==> src/rtl/time_set_controller.sv <==
// Time-of-day registers and user time-setting sequencer for the alarm clock.
// Ports: clk, rst_n (async, active-low), tick_1hz, key_mode, key_inc in;
//        six BCD digits, whichtoset (one-hot hour/min/sec), flashenable out.
module time_set_controller #(
  parameter int unsigned HOLD_CYCLES = 25000000,
  parameter int unsigned TIMEOUT_S   = 10
) (
  input  logic       clk,
  input  logic       rst_n,
  input  logic       tick_1hz,
  input  logic       key_mode,
  input  logic       key_inc,
  output logic [3:0] showhour1,
  output logic [3:0] showhour0,
  output logic [3:0] showmin1,
  output logic [3:0] showmin0,
  output logic [3:0] showsec1,
  output logic [3:0] showsec0,
  output logic [2:0] whichtoset,
  output logic       flashenable
);

  localparam int unsigned TW = $clog2(TIMEOUT_S + 1);
  localparam int unsigned HW = (HOLD_CYCLES > 1) ? $clog2(HOLD_CYCLES) : 1;

  typedef enum logic [1:0] {RUN, SET_HOUR, SET_MIN, SET_SEC} state_t;

  state_t        r_state, w_next_state;
  logic [7:0]    r_hour, r_min, r_sec;
  logic [7:0]    w_hour, w_min, w_sec;
  logic [2:0]    r_which, w_which;
  logic          r_flash, w_flash;
  logic [HW-1:0] r_hcnt, w_hcnt;
  logic [TW-1:0] r_tcnt, w_tcnt;
  logic          w_timeout, w_inc_ok, w_entry;

  function automatic logic [7:0] bcd_inc(input logic [7:0] v, input logic [7:0] top);
    if (v == top)
      return '0;
    else if (v[3:0] == 4'd9)
      return {v[7:4] + 4'd1, 4'd0};
    else
      return {v[7:4], v[3:0] + 4'd1};
  endfunction

  always_comb begin
    w_timeout    = (r_state != RUN) && (r_tcnt == TW'(TIMEOUT_S));
    w_next_state = r_state;
    if (key_mode) begin
      case (r_state)
        RUN:      w_next_state = SET_HOUR;
        SET_HOUR: w_next_state = SET_MIN;
        SET_MIN:  w_next_state = SET_SEC;
        default:  w_next_state = RUN;
      endcase
    end else if (w_timeout) begin
      w_next_state = RUN;
    end
    w_inc_ok = key_inc && !key_mode && !w_timeout && (r_state != RUN);
    w_entry  = (w_next_state != r_state);

    w_hour = r_hour;
    w_min  = r_min;
    w_sec  = r_sec;
    if ((r_state == RUN) && tick_1hz) begin
      w_sec = bcd_inc(r_sec, 8'h59);
      if (r_sec == 8'h59) begin
        w_min = bcd_inc(r_min, 8'h59);
        if (r_min == 8'h59)
          w_hour = bcd_inc(r_hour, 8'h23);
      end
    end else if (w_inc_ok) begin
      case (r_state)
        SET_HOUR: w_hour = bcd_inc(r_hour, 8'h23);
        SET_MIN:  w_min  = bcd_inc(r_min, 8'h59);
        SET_SEC:  w_sec  = bcd_inc(r_sec, 8'h59);
        default:  ;
      endcase
    end

    if ((w_next_state == RUN) || w_entry || key_mode || key_inc)
      w_tcnt = '0;
    else if (tick_1hz)
      w_tcnt = r_tcnt + TW'(1);
    else
      w_tcnt = r_tcnt;

    // hold counter preloads HOLD_CYCLES-1 so the steady phase lasts exactly HOLD_CYCLES
    if (w_next_state == RUN) begin
      w_flash = 1'b1;
      w_hcnt  = '0;
    end else if (w_entry) begin
      w_flash = 1'b0;
      w_hcnt  = '0;
    end else if (w_inc_ok) begin
      w_flash = 1'b1;
      w_hcnt  = HW'(HOLD_CYCLES - 1);
    end else if (r_hcnt != '0) begin
      w_flash = 1'b1;
      w_hcnt  = r_hcnt - HW'(1);
    end else begin
      w_flash = 1'b0;
      w_hcnt  = '0;
    end

    case (w_next_state)
      SET_HOUR: w_which = 3'b100;
      SET_MIN:  w_which = 3'b010;
      SET_SEC:  w_which = 3'b001;
      default:  w_which = 3'b000;
    endcase
  end

  always_ff @(posedge clk or negedge rst_n) begin
    if (!rst_n) begin
      r_state <= RUN;
      r_hour  <= '0;
      r_min   <= '0;
      r_sec   <= '0;
      r_which <= '0;
      r_flash <= 1'b1;
      r_hcnt  <= '0;
      r_tcnt  <= '0;
    end else begin
      r_state <= w_next_state;
      r_hour  <= w_hour;
      r_min   <= w_min;
      r_sec   <= w_sec;
      r_which <= w_which;
      r_flash <= w_flash;
      r_hcnt  <= w_hcnt;
      r_tcnt  <= w_tcnt;
    end
  end

  assign showhour1   = r_hour[7:4];
  assign showhour0   = r_hour[3:0];
  assign showmin1    = r_min[7:4];
  assign showmin0    = r_min[3:0];
  assign showsec1    = r_sec[7:4];
  assign showsec0    = r_sec[3:0];
  assign whichtoset  = r_which;
  assign flashenable = r_flash;

endmodule

==> config.mk <==
export PLATFORM = asap7
export DESIGN_NAME = time_set_controller
export DESIGN_NICKNAME = d
export VERILOG_FILES = /design/src/rtl/time_set_controller.sv
export SDC_FILE = /design/constraint.sdc
export NUM_CORES = 1
export LEC_CHECK = 0
export BUFFER_PORTS_ARGS = -buffer_cell BUFx4_ASAP7_75t_R
export CORE_ASPECT_RATIO = 1.4
export CORE_MARGIN = 1.5
export CORE_UTILIZATION = 58
export CORNER = WC
export DETAILED_ROUTE_END_ITERATION = 12
export PLACE_DENSITY = 0.89
export RECOVER_POWER = 25
export SLEW_MARGIN = 20
export SYNTH_ARGS = -nofsm -noshare
export SYNTH_HDL_FRONTEND = slang
export SYNTH_SLANG_ARGS = --single-unit
==> constraint.sdc <==
# times in ps, capacitances in fF
create_clock -name clk -period 1340 [get_ports clk]
set_clock_uncertainty 20 [all_clocks]
set_input_delay 268 -clock clk [delete_from_list [all_inputs] [get_ports clk]]
set_output_delay 268 -clock clk [all_outputs]
set_load 2 [all_outputs]
==> results.toml, run 1 <==
[critical_path]
crit_path_end_kind = "output port"
reg2reg_from = "r_sec[1]$_DFFE_PN0P_"
r2r_cells = 5
slowest_stage = "DFFASRHQNx1"
start_kind = "register"
slowest_delay_ps = 125
cp.arrival_ps = 306
crit_buf_inv = 2
reg2reg_slack_ps = 816
rr_endpoint = "r_hour[5]$_DFFE_PN0P_"
critical_path.top_delay_family = "flip-flops"
crit_path_cell_trace = "INVx1, BUFx4"
required_ps = 1052
critPathKind = "reg -> out"
crit_path_max_fanout = 6

[detailed_routing]
vias = 3549
vias_per_cell = 6.93
routedWlPerCell_um = 1.78
antenna_left = 0
highest_layer = "M5"
drc = 0
m4RoutedLength_um = 93
routed-wl-m3_um = 505
firstDrtPassIters = 4
first_iter_violations = 119
finalWirelength_um = 912
routedLengthm2_um = 295

[place]
placed_cell_area_um2 = 57.2
place.gp.congestion = 0.573
port_buffers = 32
dpl.hpwl_um = 677

[timing]
fmaxAchievable_mhz = 1680
min_period_ps = 594
slew_headroom = -0.254
finalSetupViolCount = 0
rsz0062_at_grt = "false"
drv_slew = 60
hold_violations = 0
tns_ps = 0
tightest_slew_ps = 401
post-route-period-util = 0.444

[cts]
numClockSinks = 59
cts_buffer_depth = 2
cts_root_buf = "BUFx4"
htreeDepth = 3
holdBufCountCts = 0
clk_pin_slew_ps = 29
cts_buffers = 9
clk_latency_ps = 88
postCtsSetupBuffers = 0
tritoncts = "built"
cts_resized = 0

[floorplan]
die_h_um = 14.0
rows = 40
start_util = 0.594
die_width_um = 10.9
die_area_um2 = 152
core_um2 = 84.6
ios = 33

[grt]
first_global_vias = 3220
grt_max_degree = 60
overflow = 0
track_usage = 0.0734
grt_pass1_wl_um = 1500

[logic_synthesis]
ys_async_sr_fraction = 1.00
yosys_warnings = 1
synth_seq_cells = 59
synth_top_area_cell = "DFFASRHQNx1"
synth_common_cells = "59 x DFFASRHQNx1, 35 x INVx1, 28 x AND2x2"
netlist_area_um2 = 50.3
synthCells = 341
synth_top_area_frac = 0.445
synth_area_per_cell_um2 = 0.147
synthMostInstantiatedCell = "DFFASRHQNx1"
synth_flop_cell = "DFFASRHQNx1"
synth_seq_area_share = 0.445
synth_cell_types = 34
synth_area_leaders = "DFFASRHQNx1 44%, XNOR2x2 8.6%, AND2x2 4.9%"

[min_path]
min_from = "r_sec[6]$_DFFE_PN0P_"
min_path_type = "reg -> reg"
hold_depth = 1
holdPathEnd = "r_sec[6]$_DFFE_PN0P_"

[power_and_ir_drop]
power.total_mw = 0.225
ir_drop_v = 0.00148
powerDensity_nw_per_um2 = 3810
p_leak_nw = 558

[cells_and_area]
area_growth_pct = 17.3
fillerInstances = 413
insertedDiodeCount = 0
drive_gt1_frac = 0.289
design_area_um2 = 58.9
final_util = 0.697
nNetsFinal = 433

[outcome]
status = "finished with violations"
violations = "max-slew violations"

[run]
cap_violations = 0
sequential cells by signal, summed over array words and instances, names as in the netlist:
signal / flops
r_hour: 8
r_tcnt: 4
flashenable: 1
r_hcnt: 25
r_state: 2
r_sec: 8
r_min: 8
whichtoset: 3
cells in the final DEF (no fill, tap or decap), drive strengths merged, types with 7 or more instances in the layout:
master / synthesis / routed
INV: 37 / 38
AND3: 25 / 25
XNOR2: 27 / 27
BUF: 14 / 46
NAND2: 14 / 14
OR3: 12 / 12
OA21: 16 / 16
AOI21: 12 / 12
AND2: 28 / 28
AO21: 25 / 25
TIEHI: 1 / 59
OR4: 10 / 10
AND4: 14 / 14
DFFASRHQN: 59 / 59
NOR2: 7 / 7
stage by stage:
stage                     setup WS, ps  hold slack [ps]  instances
final                              746             76.9        512
after detailed placement           671             75.1        497
after floorplan                    707             69.4        399
after global placement             677             73.8        497
after global routing               734             77.2        512
after CTS                          746             75.0        512
cells by family (layout without fill, tap and decap cells):
logic type	count (synthesis)	count (layout)	share of synthesized area
AO/OA/AOI/OAI	77	77	0.174
flip-flops	59	59	0.445
buffers and inverters	51	84	0.0574
XOR/XNOR	27	27	0.0861
other	1	59	0.000870
AND/OR/NAND/NOR	126	126	0.237
worst max path at each step:
stage	cells after the start	to	slack, ps	start
after global placement	6	r_hour[7]$_DFFE_PN0P_	677	tick_1hz
after global routing	2	showsec0[0]	734	r_sec[0]$_DFFE_PN0P_
final	2	showsec1[1]	746	r_sec[5]$_DFFE_PN0P_
after floorplan	8	r_hour[7]$_DFFE_PN0P_	707	key_mode
after detailed placement	6	r_hour[5]$_DFFE_PN0P_	671	tick_1hz
after CTS	2	showsec1[1]	746	r_sec[5]$_DFFE_PN0P_
power by group:
part	total (mW)	leakage [nW]	internal, mW	switching (mW)
registers	0.0740	128	0.0551	0.0188
logic	0.119	400	0.0654	0.0529
clock network	0.0320	30.1	0.0180	0.0139
per-layer routing:
| metal | global-route usage | vias up |
|---|---|---|
| M1 | - | 1315 |
| M2 | 0.143 | 1970 |
| M3 | 0.165 | 240 |
| M4 | 0.0289 | 24 |
| M5 | 0.0186 | 0 |
| M6 | 0 | 0 |
| M7 | 0 | - |
area by class of cell:
type	count	area, µm²	share of cell area
repair buffers	32	3.24	0.0549
inverters	37	1.69	0.0287
multi-input cells	230	25.0	0.424
clock inverters	1	0.0729	0.00124
clock buffers	14	1.69	0.0287
well taps	80	2.33	0.0396
tie cells	59	2.58	0.0438
flip-flops and latches	59	22.4	0.379
Note: power is estimated with default switching activity, not from simulation.
==> run 2: changes to the inputs <==
--- a/config.mk
+++ b/config.mk
@@ -5,13 +5,14 @@
 export SDC_FILE = /design/constraint.sdc
 export NUM_CORES = 1
 export LEC_CHECK = 0
+export ABC_AREA = 1
 export BUFFER_PORTS_ARGS = -buffer_cell BUFx4_ASAP7_75t_R
 export CORE_ASPECT_RATIO = 1.4
 export CORE_MARGIN = 1.5
 export CORE_UTILIZATION = 58
 export CORNER = WC
 export DETAILED_ROUTE_END_ITERATION = 12
-export PLACE_DENSITY = 0.89
+export PLACE_DENSITY = 0.88
 export RECOVER_POWER = 25
 export SLEW_MARGIN = 20
 export SYNTH_ARGS = -nofsm -noshare
==> constraint.sdc (replaced) <==
# times in ps, capacitances in fF
create_clock -name clk -period 570 [get_ports clk]
set_clock_uncertainty 20 [all_clocks]
set_input_delay 114 -clock clk [delete_from_list [all_inputs] [get_ports clk]]
set_output_delay 114 -clock clk [all_outputs]
set_load 2 [all_outputs]
==> results.toml, run 2 <==
[outcome]
status = "finished with violations"
violations = "max-slew violations"

[logic_synthesis]
synthMostInstantiatedCell = "NAND2x1"
synth_flop_cell = "DFFASRHQNx1"
synth_area_leaders = "DFFASRHQNx1 41%, NAND2x1 11%, NOR2x1 7.8%"
synth_top_area_cell = "DFFASRHQNx1"
synthCells = 406
yosys_warnings = 1
ys_async_sr_fraction = 1.00
synth_area_per_cell_um2 = 0.135
synth_common_cells = "70 x NAND2x1, 59 x DFFASRHQNx1, 56 x INVx1"
netlist_area_um2 = 54.6
synth_seq_cells = 59
synth_top_area_frac = 0.410
synth_cell_types = 30
synth_seq_area_share = 0.410

[cells_and_area]
final_common_cell = "NAND2x1"
layout_common_cells = "70 x NAND2x1, 59 x DFFASRHQNx1, 59 x TIEHIx1"
regMostFlops = "r_hcnt"
largest_reg_flops = 25
drive_gt1_frac = 0.219
insertedDiodeCount = 0
area_growth_pct = 17.3
nNetsFinal = 509

[floorplan]
ios = 33
die_width_um = 11.2
core_um2 = 92.5
rows = 42
start_util = 0.591
die_h_um = 14.5
die_area_um2 = 162

[detailed_routing]
firstDrtPassIters = 4
vias = 3600
finalWirelength_um = 905
vias_per_cell = 6.08
drc = 0
antenna_left = 0
first_iter_violations = 83
routedWlPerCell_um = 1.53

[critical_path]
critPathKind = "reg -> reg"
r2r_cells = 8
required_ps = 603
crit_path_end_kind = "register"
start_kind = "register"
crit_path_max_fanout = 16
reg2reg_slack_ps = 75
cp.arrival_ps = 528

[power_and_ir_drop]
switching_power_mw = 0.245
pwr-share-clk = 0.132
comb_power_share = 0.573
p_sw_frac = 0.445
powerDensity_nw_per_um2 = 8590
pwr-share-seq = 0.295
ir_drop_v = 0.00341
intPower_mw = 0.305
p_leak_nw = 594
power.total_mw = 0.550

[cts]
cts_buffers = 9
clk_latency_ps = 88
htreeDepth = 3
cts_root_buf = "BUFx4"
tritoncts = "built"
numClockSinks = 59
postCtsSetupBuffers = 0
holdBufCountCts = 0
cts_buffer_depth = 2
cts_resized = 0
clk_pin_slew_ps = 29

[place]
port_buffers = 32
dp_slack_ps = 75.2
dpl.hpwl_um = 709
place.gp.congestion = 0.538

[timing]
tightest_slew_ps = 410
min_period_ps = 495
fmaxAchievable_mhz = 2020
drv_slew = 60
post-route-period-util = 0.868
setup_ws_ps = 75.5
finalSetupViolCount = 0
hold_violations = 0
rsz0062_at_grt = "false"
slew_headroom = -0.280
tns_ps = 0

[grt]
grt_pass1_wl_um = 1530
first_global_vias = 3505
grt_max_degree = 60
track_usage = 0.0712
overflow = 0

[min_path]
min_path_type = "reg -> reg"
hold_depth = 1

[run]
cap_violations = 0
run 2: cell count changes in the layout (fill, tap and decap cells not counted), moves of 13 or more:
cell	change
NOR2x1	+42
AOI21x1	+14
XNOR2x2	-24
AND2x2	-13
XOR2x2	+15
OAI21x1	+20
INVx1	+21
NAND2x1	+56
run 2: per-layer routing:
metal / global-route usage / wire length, µm / vias to the layer above
M6: 0 / 0 / 0
M1: - / - / 1412
M4: 0.0205 / 60 / 34
M2: 0.130 / 286 / 1995
M3: 0.171 / 539 / 159
M7: 0 / 0 / -
M5: 0.0195 / 18 / 0
run 2: final cells by class:
cell class                 count  area (µm²)
tie                           59        2.58
inverter                      61        2.74
fill                         501        28.4
clock inverter                 1      0.0729
timing repair buffer          36        3.54
sequential                    59        22.4
multi-input combinational    278        28.7
clock buffer                  14        1.62
tap                           84        2.45
run 2: cell families after synthesis:
logic type,after synthesis,share of synthesized area
buffers and inverters,68,0.0646
flip-flops,59,0.410
AO/OA/AOI/OAI,77,0.156
other,1,0.000801
XOR/XNOR,18,0.0529
AND/OR/NAND/NOR,183,0.316
run 2: through the flow:
stage / instances / hold slack (ps) / area [µm²] / util
6_report: 592 / 62.2 / 64.0 / 0.693
3_3_place_gp: 577 / 62.9 / 62.4 / 0.675
5_1_grt: 592 / 66.1 / 64.0 / 0.693
2_1_floorplan: 464 / 51.2 / 57.2 / -
4_1_cts: 592 / 47.8 / 64.1 / 0.693
3_5_place_dp: 577 / 62.6 / 62.4 / 0.675
run 2: final timing paths:
kind                                  startpoint                    end
setup / recovery             r_hcnt[0]$_DFF_PN0_    r_hcnt[2]$_DFF_PN0_
hold / removal             r_hour[2]$_DFFE_PN0P_  r_hour[2]$_DFFE_PN0P_
setup reg to reg             r_hcnt[0]$_DFF_PN0_    r_hcnt[2]$_DFF_PN0_
hold reg to reg            r_hour[2]$_DFFE_PN0P_  r_hour[2]$_DFFE_PN0P_
max in group asynchronous                  rst_n  flashenable$_DFF_PN1_
min in group asynchronous                  rst_n  r_hour[5]$_DFFE_PN0P_
run 2: power by group through the flow:
stage	sequential (mW)	combinational, mW	clock [mW]
finish	0.162	0.316	0.0726
global route	0.165	0.332	0.0766
CTS	0.162	0.317	0.0738
detailed placement	0.164	0.316	0
global placement	0.163	0.311	0
floorplan	0.158	0.266	0
run 2: critical path: stages, from the launching register on:
cell	delay (ps)
DFFASRHQNx1	115
NAND2x2	42
NOR2x2	39
NAND2x2	45
NOR2x2	48
NAND2x2	33
OAI21x1	18
BUFx3	61
AOI21x1	30
==> run 3: changes to the inputs <==
--- a/config.mk
+++ b/config.mk
@@ -8,7 +8,6 @@
 export ABC_AREA = 1
 export BUFFER_PORTS_ARGS = -buffer_cell BUFx4_ASAP7_75t_R
 export CORE_ASPECT_RATIO = 1.4
-export CORE_MARGIN = 1.5
 export CORE_UTILIZATION = 58
 export CORNER = WC
 export DETAILED_ROUTE_END_ITERATION = 12
==> results.toml, run 3 (synthesis results as in run 2) <==
[timing]
min_period_ps = 493
tightest_slew_ps = 404
finalSetupViolCount = 0
setup_ws_ps = 77.1
post-route-period-util = 0.865
slew_headroom = -0.263
hold_violations = 0
rsz0062_at_grt = "false"
tns_ps = 0
fmaxAchievable_mhz = 2030
drv_slew = 60

[detailed_routing]
drc = 0
finalWirelength_um = 917
m4RoutedLength_um = 59
routedWlPerCell_um = 1.55
vias_per_cell = 6.11
firstDrtPassIters = 4
antenna_left = 0
routedLengthm2_um = 285
first_iter_violations = 36
routed-wl-m3_um = 541
vias = 3621

[critical_path]
required_ps = 605
crit_path_max_fanout = 16
r2r_cells = 8
slowest_delay_ps = 117
reg2reg_slack_ps = 77
cp.arrival_ps = 528
start_kind = "register"
slowest_stage = "DFFASRHQNx1"
worstSetupEndpoint = "r_hcnt[2]$_DFF_PN0_"
cpMostUsedCell = "NAND2x2"
reg2reg_from = "r_hcnt[6]$_DFF_PN0_"
crit_path_cell_trace = "NAND2x1, NOR2x1, NAND2x2, NOR2x2, NAND2x2, OAI21x1, BUFx3, AOI21x1"
rr_endpoint = "r_hcnt[2]$_DFF_PN0_"
crit_start = "r_hcnt[6]$_DFF_PN0_"
crit_path_end_kind = "register"
critPathKind = "reg -> reg"

[grt]
first_global_vias = 3644
grt_pass1_wl_um = 1580
track_usage = 0.0893
overflow = 0
grt_max_degree = 60

[floorplan]
die_width_um = 10.2
core_um2 = 92.5
ios = 33
start_util = 0.591
die_area_um2 = 138
die_h_um = 13.5
rows = 42

[power_and_ir_drop]
p_leak_nw = 595
ir_drop_v = 0.00346
powerDensity_nw_per_um2 = 8630

[cts]
postCtsSetupBuffers = 0
holdBufCountCts = 0
cts_root_buf = "BUFx4"
htreeDepth = 3
cts_resized = 0
clk_pin_slew_ps = 30
clk_latency_ps = 91
cts_buffers = 9
tritoncts = "built"
numClockSinks = 59
cts_buffer_depth = 2

[place]
dp_slack_ps = 73.7
port_buffers = 32
dpl.hpwl_um = 703
place.gp.congestion = 0.553

[min_path]
min_path_type = "reg -> reg"

[run]
cap_violations = 0

[cells_and_area]
nNetsFinal = 509
final_common_cell = "NAND2x1"
regMostFlops = "r_hcnt"
insertedDiodeCount = 0
largest_reg_flops = 25
drive_gt1_frac = 0.220
layout_common_cells = "70 x NAND2x1, 59 x DFFASRHQNx1, 59 x TIEHIx1"
area_growth_pct = 17.4

[outcome]
violations = "max-slew violations"
status = "finished with violations"
run 3: changes by cell type in the layout (fill, tap and decap cells not counted), sizes merged:
cell  before  now
INV       62   64
BUF       50   49
run 3: worst min-delay path by stage:
stage | startpoint | end | slack [ps] | cells after the start
floorplan | rst_n | flashenable$_DFF_PN1_ | 51 | 0
global placement | r_hour[2]$_DFFE_PN0P_ | r_hour[2]$_DFFE_PN0P_ | 63 | 1
detailed placement | r_hour[2]$_DFFE_PN0P_ | r_hour[2]$_DFFE_PN0P_ | 65 | 1
CTS | rst_n | r_hour[1]$_DFFE_PN0P_ | 45 | 1
global route | key_mode | r_state[0]$_DFF_PN0_ | 66 | 2
finish | r_hour[2]$_DFFE_PN0P_ | r_hour[2]$_DFFE_PN0P_ | 64 | 1
run 3: critical path: cells and delay by family, from the launching register on:
family,cells,cell delay (ps)
AOI/OAI and AO/OA,2,49
buffers and inverters,1,62
DFF,1,117
and+or+nand+nor,5,205
run 3: power breakdown:
part | switching, mW | internal [mW] | leakage [nW]
sequential | 0.0370 | 0.125 | 128
combinational | 0.176 | 0.139 | 437
clock | 0.0350 | 0.0402 | 30.2
total | 0.248 | 0.305 | 595
run 3: layer usage:
layer,GRT usage,part of all wire
M6,0,0
M4,0.0167,0.064
M3,0.210,0.59
M2,0.166,0.31
M5,0.0383,0.034
M7,0,0
run 3: stage by stage:
| step | std cells | area, µm² | utilization | power [mW] | hold WS (ps) |
|---|---|---|---|---|---|
| after floorplan | 464 | 57.2 | - | 0.424 | 51.2 |
| after global placement | 577 | 62.4 | 0.675 | 0.474 | 63.2 |
| after detailed placement | 577 | 62.4 | 0.675 | 0.480 | 65.3 |
| after CTS | 593 | 64.2 | 0.694 | 0.555 | 45.5 |
| after global routing | 593 | 64.1 | 0.694 | 0.576 | 65.8 |
| final | 593 | 64.1 | 0.694 | 0.553 | 64.4 |
run 3: cell type report:
type / instances / area [µm²]
sequential: 59 / 22.4
clock buffer: 13 / 1.55
multi-input combinational: 278 / 28.7
timing repair buffer: 36 / 3.54
clock inverter: 3 / 0.233
tie: 59 / 2.58
fill: 481 / 28.3
inverter: 61 / 2.74
tap: 84 / 2.45
